===== src/rtl/apb_fifo_slave_if.sv =====
// APB bus bundle between the master's decoded slot and the FIFO mailbox responder.
// The level interrupt is a sideband output of the responder, not part of this bundle.
interface apb_fifo_slave_if;
    logic [31:0] PADDR;
    logic        PWRITE;
    logic        PENABLE;
    logic        PSEL;
    logic [31:0] PWDATA;
    logic [31:0] PRDATA;
    logic        PREADY;

    modport master (
        output PADDR, PWRITE, PENABLE, PSEL, PWDATA,
        input  PRDATA, PREADY
    );

    modport slave (
        input  PADDR, PWRITE, PENABLE, PSEL, PWDATA,
        output PRDATA, PREADY
    );
endinterface


===== src/rtl/apb_fifo_slave.sv =====
// APB responder exposing an 8-bit software mailbox FIFO with programmable wait states,
// sticky overflow/underflow flags and a level interrupt.
module apb_fifo_slave #(
    parameter int DEPTH       = 8,
    parameter int WAIT_CYCLES = 1
) (
    input  logic                PCLK,
    input  logic                PRESET,
    apb_fifo_slave_if.slave     bus,
    output logic                irq
);
    localparam int          AW      = $clog2(DEPTH);
    localparam logic [AW:0] DEPTH_C = (AW+1)'(DEPTH);
    localparam logic [3:0]  WAIT_C  = 4'(WAIT_CYCLES);

    localparam logic [9:0] OFF_CTRL   = 10'h000;
    localparam logic [9:0] OFF_STATUS = 10'h001;
    localparam logic [9:0] OFF_TXDATA = 10'h002;
    localparam logic [9:0] OFF_RXDATA = 10'h003;

    // Handshake: a transfer is SETUP (PSEL & ~PENABLE) then ACCESS (PSEL & PENABLE);
    // ACCESS holds while PREADY is low, and the cycle with ACCESS & PREADY is the single
    // completion cycle whose closing edge commits every side effect exactly once.
    logic        access;
    logic        complete;
    logic        wr_done;
    logic        rd_done;
    logic [9:0]  reg_off;

    logic [3:0]  wcnt;
    logic        abort;

    logic [7:0]  mem [DEPTH];
    logic [AW-1:0] wptr;
    logic [AW-1:0] rptr;
    logic [AW:0]   count;
    logic        en;
    logic        ovf;
    logic        udf;
    logic        empty;
    logic        full;

    logic        do_push;
    logic        do_pop;
    logic        do_clr;
    logic [31:0] rdata;

    assign access   = bus.PSEL & bus.PENABLE;
    assign bus.PREADY = access & ~abort & (wcnt == WAIT_C);
    assign complete = access & bus.PREADY;
    assign wr_done  = complete & bus.PWRITE;
    assign rd_done  = complete & ~bus.PWRITE;
    assign reg_off  = bus.PADDR[11:2];

    assign empty = (count == '0);
    assign full  = (count == DEPTH_C);
    assign irq   = en & ~empty;

    assign do_clr  = wr_done & (reg_off == OFF_CTRL) & bus.PWDATA[1];
    assign do_push = wr_done & (reg_off == OFF_TXDATA) & en & ~full;
    assign do_pop  = rd_done & (reg_off == OFF_RXDATA) & en & ~empty;

    logic unused_bits;
    assign unused_bits = ^{bus.PADDR[31:12], bus.PADDR[1:0], bus.PWDATA[31:8]};

    // A transfer caught by reset stays dead until the master leaves ACCESS.
    always_ff @(posedge PCLK) begin
        if (!PRESET) begin
            wcnt  <= '0;
            abort <= 1'b1;
        end else begin
            if (!access)
                abort <= 1'b0;
            if (!access || complete || abort)
                wcnt <= '0;
            else
                wcnt <= wcnt + 4'd1;
        end
    end

    always_ff @(posedge PCLK) begin
        if (do_push)
            mem[wptr] <= bus.PWDATA[7:0];
    end

    always_ff @(posedge PCLK) begin
        if (!PRESET) begin
            wptr  <= '0;
            rptr  <= '0;
            count <= '0;
            en    <= 1'b0;
            ovf   <= 1'b0;
            udf   <= 1'b0;
        end else begin
            if (wr_done && reg_off == OFF_CTRL)
                en <= bus.PWDATA[0];
            if (wr_done && reg_off == OFF_STATUS) begin
                if (bus.PWDATA[2]) ovf <= 1'b0;
                if (bus.PWDATA[3]) udf <= 1'b0;
            end
            if (wr_done && reg_off == OFF_TXDATA && en && full)
                ovf <= 1'b1;
            if (rd_done && reg_off == OFF_RXDATA && en && empty)
                udf <= 1'b1;

            if (do_clr) begin
                wptr  <= '0;
                rptr  <= '0;
                count <= '0;
            end else begin
                if (do_push) begin
                    wptr  <= wptr + 1'b1;
                    count <= count + 1'b1;
                end
                if (do_pop) begin
                    rptr  <= rptr + 1'b1;
                    count <= count - 1'b1;
                end
            end
        end
    end

    always_comb begin
        rdata = '0;
        case (reg_off)
            OFF_CTRL:   rdata = {31'b0, en};
            OFF_STATUS: rdata = {16'b0, 8'(count), 4'b0, udf, ovf, full, empty};
            OFF_RXDATA: rdata = (en && !empty) ? {24'b0, mem[rptr]} : 32'b0;
            default:    rdata = '0;
        endcase
    end

    assign bus.PRDATA = rd_done ? rdata : 32'b0;
endmodule


===== src/flat_wrapper.sv =====
// flat-port wrapper written by rule: the top's interface ports become plain ports
module apb_fifo_slave_flat 
#(
    parameter int DEPTH       = 8,
    parameter int WAIT_CYCLES = 1
)
  (PCLK, PRESET, irq, bus_PADDR, bus_PWRITE, bus_PENABLE, bus_PSEL, bus_PWDATA, bus_PRDATA, bus_PREADY);
  apb_fifo_slave_if bus_i ();
  input  logic PCLK;
  input  logic PRESET;
  output logic irq;
  input wire logic [$bits(bus_i.PADDR)-1:0] bus_PADDR;
  input wire logic [$bits(bus_i.PWRITE)-1:0] bus_PWRITE;
  input wire logic [$bits(bus_i.PENABLE)-1:0] bus_PENABLE;
  input wire logic [$bits(bus_i.PSEL)-1:0] bus_PSEL;
  input wire logic [$bits(bus_i.PWDATA)-1:0] bus_PWDATA;
  output wire logic [$bits(bus_i.PRDATA)-1:0] bus_PRDATA;
  output wire logic [$bits(bus_i.PREADY)-1:0] bus_PREADY;
  assign bus_i.PADDR = bus_PADDR;
  assign bus_i.PWRITE = bus_PWRITE;
  assign bus_i.PENABLE = bus_PENABLE;
  assign bus_i.PSEL = bus_PSEL;
  assign bus_i.PWDATA = bus_PWDATA;
  assign bus_PRDATA = bus_i.PRDATA;
  assign bus_PREADY = bus_i.PREADY;
  apb_fifo_slave #(.DEPTH(DEPTH), .WAIT_CYCLES(WAIT_CYCLES)) u_core (.PCLK(PCLK), .PRESET(PRESET), .bus(bus_i), .irq(irq));
endmodule

===== config.mk =====
export PLATFORM = asap7
export DESIGN_NAME = apb_fifo_slave_flat
export DESIGN_NICKNAME = d
export VERILOG_FILES = /design/src/rtl/apb_fifo_slave_if.sv /design/src/rtl/apb_fifo_slave.sv /design/src/flat_wrapper.sv
export SDC_FILE = /design/constraint.sdc
export NUM_CORES = 1
export LEC_CHECK = 0
export BUFFER_PORTS_ARGS = -buffer_cell BUFx2_ASAP7_75t_R
export CAP_MARGIN = 20
export CORE_ASPECT_RATIO = 0.5
export CORE_MARGIN = 1
export CORE_UTILIZATION = 56
export CORNER = TC
export CTS_CLUSTER_SIZE = 14
export DETAILED_ROUTE_END_ITERATION = 10
export PLACE_DENSITY = 0.82
export SLEW_MARGIN = 20
export SYNTH_ARGS = -nofsm -noshare
export SYNTH_HDL_FRONTEND = slang
export SYNTH_SLANG_ARGS = --single-unit

===== constraint.sdc =====
# times in ps, capacitances in fF
create_clock -name PCLK -period 380 [get_ports PCLK]
set_clock_uncertainty 10 [all_clocks]
set_input_delay 76 -clock PCLK [delete_from_list [all_inputs] [get_ports PCLK]]
set_output_delay 76 -clock PCLK [all_outputs]
set_load 2 [all_outputs]

# ---- Word-level counts from Yosys, hierarchy flattened
# Memory sizes are Yosys's and may differ from the RTL's. A register that Yosys moved wholly into a read port is not among the register bits.
# Index checks and enable logic that the tools add are counted.
# Widths: inputs -> output; s select.
dict set report totals {
  ff_bits 18
  mem_bits_rw 64
  input_bits 69
  wordCells 78
  memories 1
}
# memory depth word_bits read_ports rd_ports_with_merged_regs write_ports line_no
set memory_table {}
lappend memory_table {u_core.mem 8 8 1 1 1 apb_fifo_slave.sv:33} ;# logic [7:0] mem [DEPTH];
dict set report classes {
  add_sub_neg 5
  eq_ne 5
  muxes 15
  bitwise_logic 20
  n_reduce_logical 24
}
# op count
set ops {}
lappend ops {{$pmux 32 s3} 1}
lappend ops {{$mux 32} 1}
lappend ops {{$eq 10x2->1 const B} 2}
lappend ops {{$and 1x1->1} 15}
lappend ops {{$eq 10x1->1 const B} 1}
lappend ops {{$logic_not 10->1} 1}
lappend ops {{$reduce_bool 2->1} 5}
lappend ops {{$logic_and 1x1->1} 9}
lappend ops {{$add 4x1->4 const B} 2}
lappend ops {{$mux 1} 8}
lappend ops {{$mux 4} 2}
lappend ops {{$mux 8} 1}
lappend ops {{$add 3x1->3 const B} 2}
lappend ops {{$mux 3} 2}
lappend ops {{$not 1->1} 5}
lappend ops {{$eq 4x1->1 const B} 1}
lappend ops {{$eq 4x4->1 const B} 1}
lappend ops {{$logic_not 4->1} 1}
lappend ops {{$reduce_and 2->1} 2}
lappend ops {{$reduce_or 2->1} 2}
lappend ops {{$sub 4x1->4 const B} 1}
lappend ops {{$logic_not 1->1} 2}
lappend ops {{$logic_or 1x1->1} 2}

# ---- Depth between registers and ports, before layout
# Gate-level depths: netlist of the first run.
dict set report logic_depth {
  depth_word 10
  ltp_mapped 9
  ltp_nobuf 7
}

# ---- Worst setup path before layout of the first run
# OpenSTA, ideal clock, no wires.
dict set report synth_path {
  path_kind {input -> register}
  from {input bus_PSEL}
  to {memory u_core.mem[5][6]}
  arrival_ps 333.0
  setup_slack_ps 19.5
  stages 9
  cell_sequence {NAND2x1 OR5x1 OR4x1 BUFx6f OR4x1 BUFx6f BUFx12f NAND2x1 OA21x2}
}
dict set report synth_between {
  elab_chain_len 10
}
# item line_no
set synth_lines {}
lappend synth_lines {{start, declared} flat_wrapper.sv:15} ;# input wire logic [$bits(bus_i.PSEL)-1:0] bus_PSEL;
lappend synth_lines {{$and 1x1->1 *} apb_fifo_slave.sv:48} ;# assign access = bus.PSEL & bus.PENABLE;
lappend synth_lines {{$and 1x1->1 (2 in series)} apb_fifo_slave.sv:49} ;# assign bus.PREADY = access & ~abort & (wcnt == WAIT_C);
lappend synth_lines {{$and 1x1->1 *} apb_fifo_slave.sv:50} ;# assign complete = access & bus.PREADY;
lappend synth_lines {{$and 1x1->1 *} apb_fifo_slave.sv:51} ;# assign wr_done = complete & bus.PWRITE;
lappend synth_lines {{$and 1x1->1 * (3 in series)} apb_fifo_slave.sv:60} ;# assign do_push = wr_done & (reg_off == OFF_TXDATA) & en & ~full;
lappend synth_lines {{$mux 1 *} apb_fifo_slave.sv:82} ;# if (do_push)
lappend synth_lines {{$mux 1 (not written as such) *} apb_fifo_slave.sv:83} ;# mem[wptr] <= bus.PWDATA[7:0];
lappend synth_lines {{end, declared} apb_fifo_slave.sv:33}
# Every way passes the cells marked *; elsewhere a longest branch is shown, timed or not.

==> results.py, run 1 <==
metrics = {
    "finish": {
        "antennaDiodeCount": 0,
        "syn_to_final_growth_pct": 8.81,
        "drive_gt1_frac": 0.388,
        "fin_nets": 628,
    },
    "logic_synthesis": {
        "yosysTopAreaCellShare": 0.387,
        "synth_seq_cells": 85,
        "synth_top_area_cell": "DFFHQNx1",
        "ys.flop_type": "DFFHQNx1",
        "yosysSeqAreaShare": 0.387,
        "synth_most_common_cell": "NAND2x1",
        "synth_top_cells_by_area": "DFFHQNx1 39%, NAND2x1 14%, OA21x2 11%",
        "synthesis.area_um2": 64.1,
        "yosysWarnings": 1,
        "synthTopCellsByCount": "103 x NAND2x1, 85 x DFFHQNx1, 70 x OA21x2",
        "syn_inst": 514,
        "ys_async_sr_fraction": 0,
        "avgSynthCellArea_um2": 0.125,
        "synth.distinct_cells": 29,
    },
    "timing": {
        "worstMarginPinSlew_ps": 73.6,
        "drv_slew": 0,
        "slew_headroom": 0.770,
        "whs_ps": 24.3,
        "period_needed_ps": 418,
        "finalHoldViolations": 0,
        "rsz0062_at_grt": "true",
        "min_period_over_period": 1.10,
        "setup_ws_ps": -37.9,
        "max_freq_mhz": 2390,
        "setup_viol": 12,
    },
    "pwr": {
        "p_per_area_mw_per_mm2": 6490,
        "power_uw": 452,
        "power.leakage_nw": 77.8,
        "ir_drop_mv": 2.46,
    },
    "global_routing": {
        "grt_start_max_net_pins": 42,
        "grt_pass1_vias": 3927,
        "overflow": 0,
        "grtUsageTotal": 0.0857,
        "grt_pass1_wl_mm": 1.81,
    },
    "critical_path": {
        "path_buf_inv": 2,
        "critPathRequiredTime_ps": 294,
        "cpPeakStageDelay_ps": 59,
        "cp_slowest_cell": "DFFHQNx1",
        "path_class": "reg2out",
        "cp_max_fo": 41,
        "critPathTopFamily": "simple AND/OR/NAND/NOR gates",
        "worstSetupEndpointType": "output port",
        "cp_cell_sequence": "BUFx10, NAND2x1, OA211x2, OR3x1, AND3x1, AO21x1, AND2x2, BUFx2",
        "critPathLaunchType": "flop",
        "arrival_ps": 332,
    },
    "detailed_routing": {
        "routed-wl-m3_um": 510,
        "dr.pass1.iters": 4,
        "m2_length_um": 452,
        "drc": 0,
        "ant_nets": 0,
        "m4_length_um": 123,
        "drt_wl_total_mm": 1.11,
        "num_vias": 4295,
        "wl_per_cell_um": 1.80,
        "top_layer": "M5",
        "viasPerCell": 6.95,
        "drtIter0Drc": 70,
    },
    "clocking": {
        "cts_tree": "built",
        "clock-root-buffer": "BUFx4",
        "clk_latency_ps": 63,
        "clk_pin_slew_ps": 25,
        "cts_buffer_depth": 2,
        "cts_buffers": 9,
        "cts_sinks": 85,
        "cts.htree.levels": 3,
        "cts_hold_buffers": 0,
    },
    "floorplan": {
        "start_util": 0.583,
        "io_pins": 103,
        "die_w_um": 17.1,
        "die_h_um": 9.56,
        "core_um2": 110,
        "std_cell_rows": 27,
        "dieArea_um2": 164,
    },
    "run": {
        "maxCapViolCount": 0,
    },
    "outcome": {
        "violations": "setup timing",
        "status": "complete, but fails checks",
    },
    "placement": {
        "dp_hpwl_um": 752,
        "portBuffers": 36,
        "gp_congestion": 0.552,
    },
    "min_path": {
        "min_path_type": "in2reg",
    },
}
==> state kept, by name (all words and copies together) (netlist names), named ones only <==
name / count
u_core.abort: 1
u_core.count: 4
u_core.en: 1
u_core.mem: 64
u_core.ovf: 1
u_core.rptr: 3
u_core.udf: 1
u_core.wcnt: 4
u_core.wptr: 3
==> worst paths after layout <==
check / start / end / slack (ps) / depth (start not counted)
min reg2reg: u_core.mem[3][7]$_DFFE_PP_ / u_core.mem[3][7]$_DFFE_PP_ / 55 / 2
max reg2reg: u_core.wcnt[2]$_SDFF_PP0_ / u_core.mem[7][6]$_DFFE_PP_ / 27 / 8
min: PRESET / u_core.abort$_SDFFE_PN1N_ / 24 / 2
max: flop / bus_PRDATA[0] / -38 / 8
==> cell type report <==
cell class,instances,area (um2)
inverters,54,2.38
well taps,54,1.57
flip-flops and latches,85,24.8
clock buffers,14,1.74
multi-input cells,319,31.6
clock inverters,2,0.146
repair buffers,70,6.65
tie cells,20,0.875
fillers,581,40.1
==> layout by cell type, fill, tap and decap left out, drive strengths merged <==
cell    netlist  routed
AND5          1       1
AND3         19      19
INV          54      56
TIELO         1      20
BUF          55      84
XOR2          3       3
AND2         16      16
NOR3          1       1
OR2           2       2
OAI21         4       4
OA21         70      70
AOI21         4       4
OR5           4       4
DFFHQN       85      85
XNOR2         5       5
OA211        35      35
AO21          4       4
NOR2          6       6
OAI22         1       1
AO32          1       1
OR3          23      23
NAND2       103     103
OR4          11      11
AND4          6       6
==> per-layer routing <==
layer,track usage,up-vias
M1,-,1754
M2,0.201,2292
M3,0.165,226
M4,0.0276,23
M5,0.0215,0
M6,0,0
M7,0,-
==> power by group <==
part           leakage, nW  internal [mW]  switching [mW]
logic                 57.3        0.00451         0.00993
registers             18.1          0.262        0.000170
clock network         2.35         0.0856          0.0893
total                 77.8          0.352          0.0994
==> per-stage QoR <==
| stage | area, um2 | setup TNS (ps) | setup slack (ps) | std cells | utilization |
|---|---|---|---|---|---|
| after floorplan | 64.9 | 0 | 19.5 | 533 | - |
| after global placement | 66.5 | -15.9 | -4.82 | 594 | 0.605 |
| after detailed placement | 66.5 | -16.8 | -5.02 | 594 | 0.605 |
| after CTS | 69.5 | -252 | -34.5 | 616 | 0.632 |
| after global routing | 69.7 | -390 | -46.4 | 618 | 0.635 |
| final | 69.7 | -268 | -37.9 | 618 | 0.635 |
==> cell families after synthesis <==
family	after synthesis	share of synthesized area
DFF	85	0.387
other	1	0.000683
buffers and inverters	109	0.123
AOI/OAI and AO/OA	119	0.199
and+or+nand+nor	192	0.270
xor gates and xnor gates	8	0.0200
==> what timing repair did <==
item                       4_1_cts  5_1_grt
setup buffers                    6        2
resized for setup               15        1
pin swaps                        4        2
setup endpoints to repair       12       12
Note: power is estimated with default switching activity, not from simulation.
==> run 2: changes to the inputs <==
--- a/config.mk
+++ b/config.mk
@@ -5,7 +5,7 @@
 export SDC_FILE = /design/constraint.sdc
 export NUM_CORES = 1
 export LEC_CHECK = 0
-export BUFFER_PORTS_ARGS = -buffer_cell BUFx2_ASAP7_75t_R
+export BUFFER_PORTS_ARGS = -buffer_cell BUFx4_ASAP7_75t_R
 export CAP_MARGIN = 20
 export CORE_ASPECT_RATIO = 0.5
 export CORE_MARGIN = 1
==> results.py, run 2 (synthesized netlist as in run 1, its figures left out) <==
metrics = {
    "detailed_routing": {
        "drc": 0,
        "num_vias": 4366,
        "ant_nets": 0,
        "routed-wl-m3_um": 502,
        "wl_per_cell_um": 1.84,
        "m4_length_um": 128,
        "dr.pass1.iters": 3,
        "drt_wl_total_mm": 1.14,
        "m2_length_um": 491,
        "drtIter0Drc": 65,
        "viasPerCell": 7.03,
    },
    "timing": {
        "min_period_over_period": 1.10,
        "slew_headroom": 0.768,
        "finalHoldViolations": 0,
        "whs_ps": 18.8,
        "rsz0062_at_grt": "true",
        "final.setup.tns_ps": -315,
        "setup_ws_ps": -37.0,
        "setup_viol": 12,
        "worstMarginPinSlew_ps": 74.4,
        "max_freq_mhz": 2400,
        "period_needed_ps": 417,
        "drv_slew": 0,
    },
    "floorplan": {
        "die_h_um": 9.56,
        "core_um2": 110,
        "io_pins": 103,
        "die_w_um": 17.1,
        "dieArea_um2": 164,
        "start_util": 0.583,
        "std_cell_rows": 27,
    },
    "finish": {
        "final_area_um2": 71.1,
        "syn_to_final_growth_pct": 11.0,
        "final_common_cell": "NAND2x1",
        "antennaDiodeCount": 0,
        "largest_reg_flops": 64,
        "nFillCells": 598,
        "largest_register": "u_core.mem",
        "top_regs": "u_core.mem (64), u_core.count (4), u_core.wcnt (4)",
        "fin_nets": 632,
        "final_core_util": 0.648,
        "final_cell_mix": "102 x NAND2x1, 84 x DFFHQNx1, 70 x OA21x2",
        "drive_gt1_frac": 0.395,
    },
    "global_routing": {
        "grt_pass1_wl_mm": 1.83,
        "grtUsageTotal": 0.0877,
        "grt_pass1_vias": 3936,
        "grt_start_max_net_pins": 41,
        "overflow": 0,
    },
    "clocking": {
        "cts.htree.levels": 3,
        "clk_pin_slew_ps": 26,
        "cts_buffer_depth": 2,
        "cts_tree": "built",
        "clock-root-buffer": "BUFx4",
        "cts_sinks": 85,
        "clk_latency_ps": 65,
        "cts_hold_buffers": 0,
        "cts_buffers": 9,
    },
    "critical_path": {
        "cp_slowest_cell": "DFFHQNx2",
        "critPathLaunchType": "flop",
        "path_class": "reg2out",
        "arrival_ps": 331,
        "cp_max_fo": 8,
        "cpPeakStageDelay_ps": 81,
        "critPathRequiredTime_ps": 294,
        "worstSetupEndpointType": "output port",
        "cp_cell_sequence": "BUFx12f, NAND2x1, OA211x2, OR3x1, AND3x1, AO21x1, AND2x2, BUFx6f",
    },
    "pwr": {
        "ir_drop_mv": 2.17,
        "power.leakage_nw": 81.5,
        "p_per_area_mw_per_mm2": 6160,
    },
    "outcome": {
        "status": "complete, but fails checks",
        "violations": "setup timing",
    },
    "run": {
        "maxCapViolCount": 0,
    },
    "placement": {
        "place_area_um2": 67.9,
        "portBuffers": 36,
        "gp_congestion": 0.539,
        "dp_hpwl_um": 766,
    },
    "min_path": {
        "min_path_type": "in2reg",
    },
}
==> run 2: stage by stage <==
stage          std cells  total power, mW  setup WS, ps
2_1_floorplan        533            0.285          19.5
3_3_place_gp         598            0.290         -10.7
3_5_place_dp         598            0.290         -10.6
4_1_cts              621            0.438         -37.0
5_1_grt              621            0.447         -47.9
6_report             621            0.438         -37.0
==> run 2: path summary, 6_finish.rpt <==
kind                                            startpoint                         end  slack, ps  cells past startpoint
worst max-delay path                                  flop               bus_PRDATA[2]        -37                      8
worst min-delay path                                PRESET   u_core.abort$_SDFFE_PN1N_         19                      2
worst max register to register   u_core.wcnt[2]$_SDFF_PP0_  u_core.mem[6][4]$_DFFE_PP_         28                      8
worst min register to register  u_core.mem[1][3]$_DFFE_PP_  u_core.mem[1][3]$_DFFE_PP_         55                      2
==> run 2: worst max-delay path: cells and delay by family (launching register included) <==
family / cells / cell delay (ps)
DFF: 1 / 81
buffers and inverters: 2 / 46
and+or+nand+nor: 4 / 78
AOI/OAI and AO/OA: 2 / 59
==> run 2: report_power, final <==
part	switching (mW)	leakage (nW)	internal, mW
clock	0.0941	1.98	0.0645
sequential	0.000168	18.2	0.262
combinational	0.00989	61.4	0.00677
==> run 2: routing by layer <==
metal  share of wire  vias to the layer above  track usage
M7                 0                        -            0
M3              0.44                      231        0.163
M1                 -                     1761            -
M6                 0                        0            0
M2              0.43                     2349        0.208
M5             0.019                        0       0.0189
M4              0.11                       25       0.0354
==> run 2: area by class of cell <==
| type | count | area [um2] | area share |
|---|---|---|---|
| multi-input combinational | 319 | 31.6 | 0.444 |
| tap | 54 | 1.57 | 0.0221 |
| inverter | 54 | 2.38 | 0.0334 |
| clock buffer | 11 | 1.24 | 0.0174 |
| sequential | 85 | 24.8 | 0.349 |
| timing repair buffer | 74 | 8.27 | 0.116 |
| clock inverter | 4 | 0.379 | 0.00533 |
| tie | 20 | 0.875 | 0.0123 |
==> run 2: timing repair <==
| item | 4_1_cts | 5_1_grt |
|---|---|---|
| gates resized for setup | 25 | 0 |
| cloned | 3 | 0 |
| pin swaps | 15 | 3 |
| endpoints found under the setup margin | 12 | 12 |
| setup buffers | 5 | 0 |
==> run 3: changes to the inputs <==
--- a/config.mk
+++ b/config.mk
@@ -5,6 +5,7 @@
 export SDC_FILE = /design/constraint.sdc
 export NUM_CORES = 1
 export LEC_CHECK = 0
+export ABC_CLOCK_PERIOD_IN_PS = 380
 export BUFFER_PORTS_ARGS = -buffer_cell BUFx4_ASAP7_75t_R
 export CAP_MARGIN = 20
 export CORE_ASPECT_RATIO = 0.5
@@ -14,6 +15,7 @@
 export CTS_CLUSTER_SIZE = 14
 export DETAILED_ROUTE_END_ITERATION = 10
 export PLACE_DENSITY = 0.82
+export REMOVE_ABC_BUFFERS = 1
 export SLEW_MARGIN = 20
 export SYNTH_ARGS = -nofsm -noshare
 export SYNTH_HDL_FRONTEND = slang
==> results.py, run 3 (synthesized netlist as in run 1, its figures left out) <==
metrics = {
    "outcome": {
        "status": "complete, but fails checks",
        "violations": "setup timing",
    },
    "clocking": {
        "clk_pin_slew_ps": 27,
        "clock-root-buffer": "BUFx4",
        "clk_latency_ps": 65,
        "cts_buffers": 9,
        "cts_buffer_depth": 2,
        "cts_tree": "built",
        "cts_sinks": 85,
        "cts.htree.levels": 3,
    },
    "finish": {
        "antennaDiodeCount": 0,
        "multiInputGateArea_um2": 31.8,
        "largest_register": "u_core.mem",
        "final_common_cell": "NAND2x1",
        "nFillCells": 563,
        "drive_gt1_frac": 0.406,
        "syn_to_final_growth_pct": 12.2,
        "final_cell_mix": "100 x NAND2x1, 84 x DFFHQNx1, 70 x OA21x2",
        "final_cells": 626,
        "fin_nets": 636,
        "top_regs": "u_core.mem (64), u_core.count (4), u_core.wcnt (4)",
        "seqCellArea_um2": 24.8,
        "largest_reg_flops": 64,
    },
    "critical_path": {
        "arrival_ps": 334,
        "critPathLaunchType": "flop",
        "r2r_end": "u_core.mem[4][7]$_DFFE_PP_",
        "reg2regPathDepth": 9,
        "timing.rr.start": "u_core.wcnt[1]$_SDFF_PP0_",
        "path_class": "reg2out",
        "worstSetupEndpointType": "output port",
        "critPathRequiredTime_ps": 294,
        "cp-endpoint": "bus_PRDATA[2]",
        "cp_max_fo": 6,
        "rrSetupSlack_ps": 8,
    },
    "timing": {
        "worstMarginPinSlew_ps": 80.3,
        "finalHoldViolations": 0,
        "min_period_over_period": 1.10,
        "max_freq_mhz": 2380,
        "period_needed_ps": 420,
        "setup_viol": 12,
        "rsz0062_at_grt": "true",
        "drv_slew": 0,
        "slew_headroom": 0.749,
        "final.setup.tns_ps": -365,
        "setup_ws_ps": -39.8,
    },
    "placement": {
        "place_inst": 598,
        "dp_hpwl_um": 751,
        "portBuffers": 36,
        "gp_congestion": 0.520,
    },
    "floorplan": {
        "io_pins": 103,
        "dieArea_um2": 164,
        "die_h_um": 9.56,
        "start_util": 0.583,
        "std_cell_rows": 27,
        "core_um2": 110,
        "die_w_um": 17.1,
    },
    "detailed_routing": {
        "m2_length_um": 491,
        "m4_length_um": 135,
        "drc": 0,
        "wl_per_cell_um": 1.90,
        "ant_nets": 0,
        "drt_wl_total_mm": 1.19,
        "num_vias": 4455,
        "drtIter0Drc": 59,
        "routed-wl-m3_um": 542,
        "dr.pass1.iters": 4,
        "viasPerCell": 7.12,
    },
    "global_routing": {
        "grtUsageTotal": 0.0874,
        "grt_start_max_net_pins": 42,
        "overflow": 0,
        "grt_pass1_wl_mm": 1.84,
        "grt_pass1_vias": 3943,
    },
    "min_path": {
        "min_path_type": "in2reg",
        "hold_path_depth": 2,
    },
    "pwr": {
        "p_per_area_mw_per_mm2": 6320,
        "power_uw": 454,
        "ir_drop_mv": 2.05,
        "power.leakage_nw": 82.8,
    },
    "run": {
        "maxCapViolCount": 0,
    },
}
## run 3: through the flow
step	setup slack, ps	hold slack [ps]	util	area [um2]
floorplan	-62.9	42.1	-	59.4
global placement	-12.0	44.3	0.617	67.8
detailed placement	-15.0	46.5	0.617	67.8
CTS	-38.5	19.5	0.645	70.9
global route	-49.4	18.3	0.654	71.9
finish	-39.8	21.0	0.654	71.9
## run 3: repair_timing
action	4_1_cts	5_1_grt
pin swaps	5	5
gates cloned	2	5
setup buffers	4	1
hold buffers	0	0
endpoints found under the setup margin	12	60
gates resized for setup	20	15
## run 3: how the worst min path moves through the flow
| stage | from | to |
|---|---|---|
| 2_1_floorplan | u_core.abort$_SDFFE_PN1N_ | u_core.abort$_SDFFE_PN1N_ |
| 3_3_place_gp | u_core.abort$_SDFFE_PN1N_ | u_core.abort$_SDFFE_PN1N_ |
| 3_5_place_dp | u_core.abort$_SDFFE_PN1N_ | u_core.abort$_SDFFE_PN1N_ |
| 4_1_cts | PRESET | u_core.abort$_SDFFE_PN1N_ |
| 5_1_grt | PRESET | u_core.abort$_SDFFE_PN1N_ |
| 6_report | PRESET | u_core.abort$_SDFFE_PN1N_ |
## run 3: layer usage
| metal | up-vias | GRT usage | share of wire |
|---|---|---|---|
| M7 | - | 0 | 0 |
| M4 | 25 | 0.0298 | 0.11 |
| M1 | 1773 | - | - |
| M5 | 0 | 0.0207 | 0.018 |
| M2 | 2410 | 0.207 | 0.41 |
| M6 | 0 | 0 | 0 |
| M3 | 247 | 0.167 | 0.46 |
## run 3: final cells by class
| class | instances | area share |
|---|---|---|
| flip-flops and latches | 85 | 0.345 |
| multi-input cells | 320 | 0.443 |
| inverters | 54 | 0.0333 |
| clock inverters | 4 | 0.00467 |
| clock buffers | 12 | 0.0215 |
| repair buffers | 77 | 0.118 |
| well taps | 54 | 0.0219 |
| tie cells | 20 | 0.0122 |
## run 3: worst max-delay path: stages, from the launching register on
cell	delay [ps]
DFFHQNx2	81
BUFx12f	28
NAND2x2	8
OA211x2	36
OR3x1	30
AND3x1	21
AO21x1	23
AND2x2	21
BUFx6f	17
## run 3: where the power goes
group          leakage [nW]  internal (mW)  switching [mW]
Clock                  2.38         0.0812          0.0939
Sequential             18.2          0.262        0.000295
Combinational          62.2        0.00671         0.00983
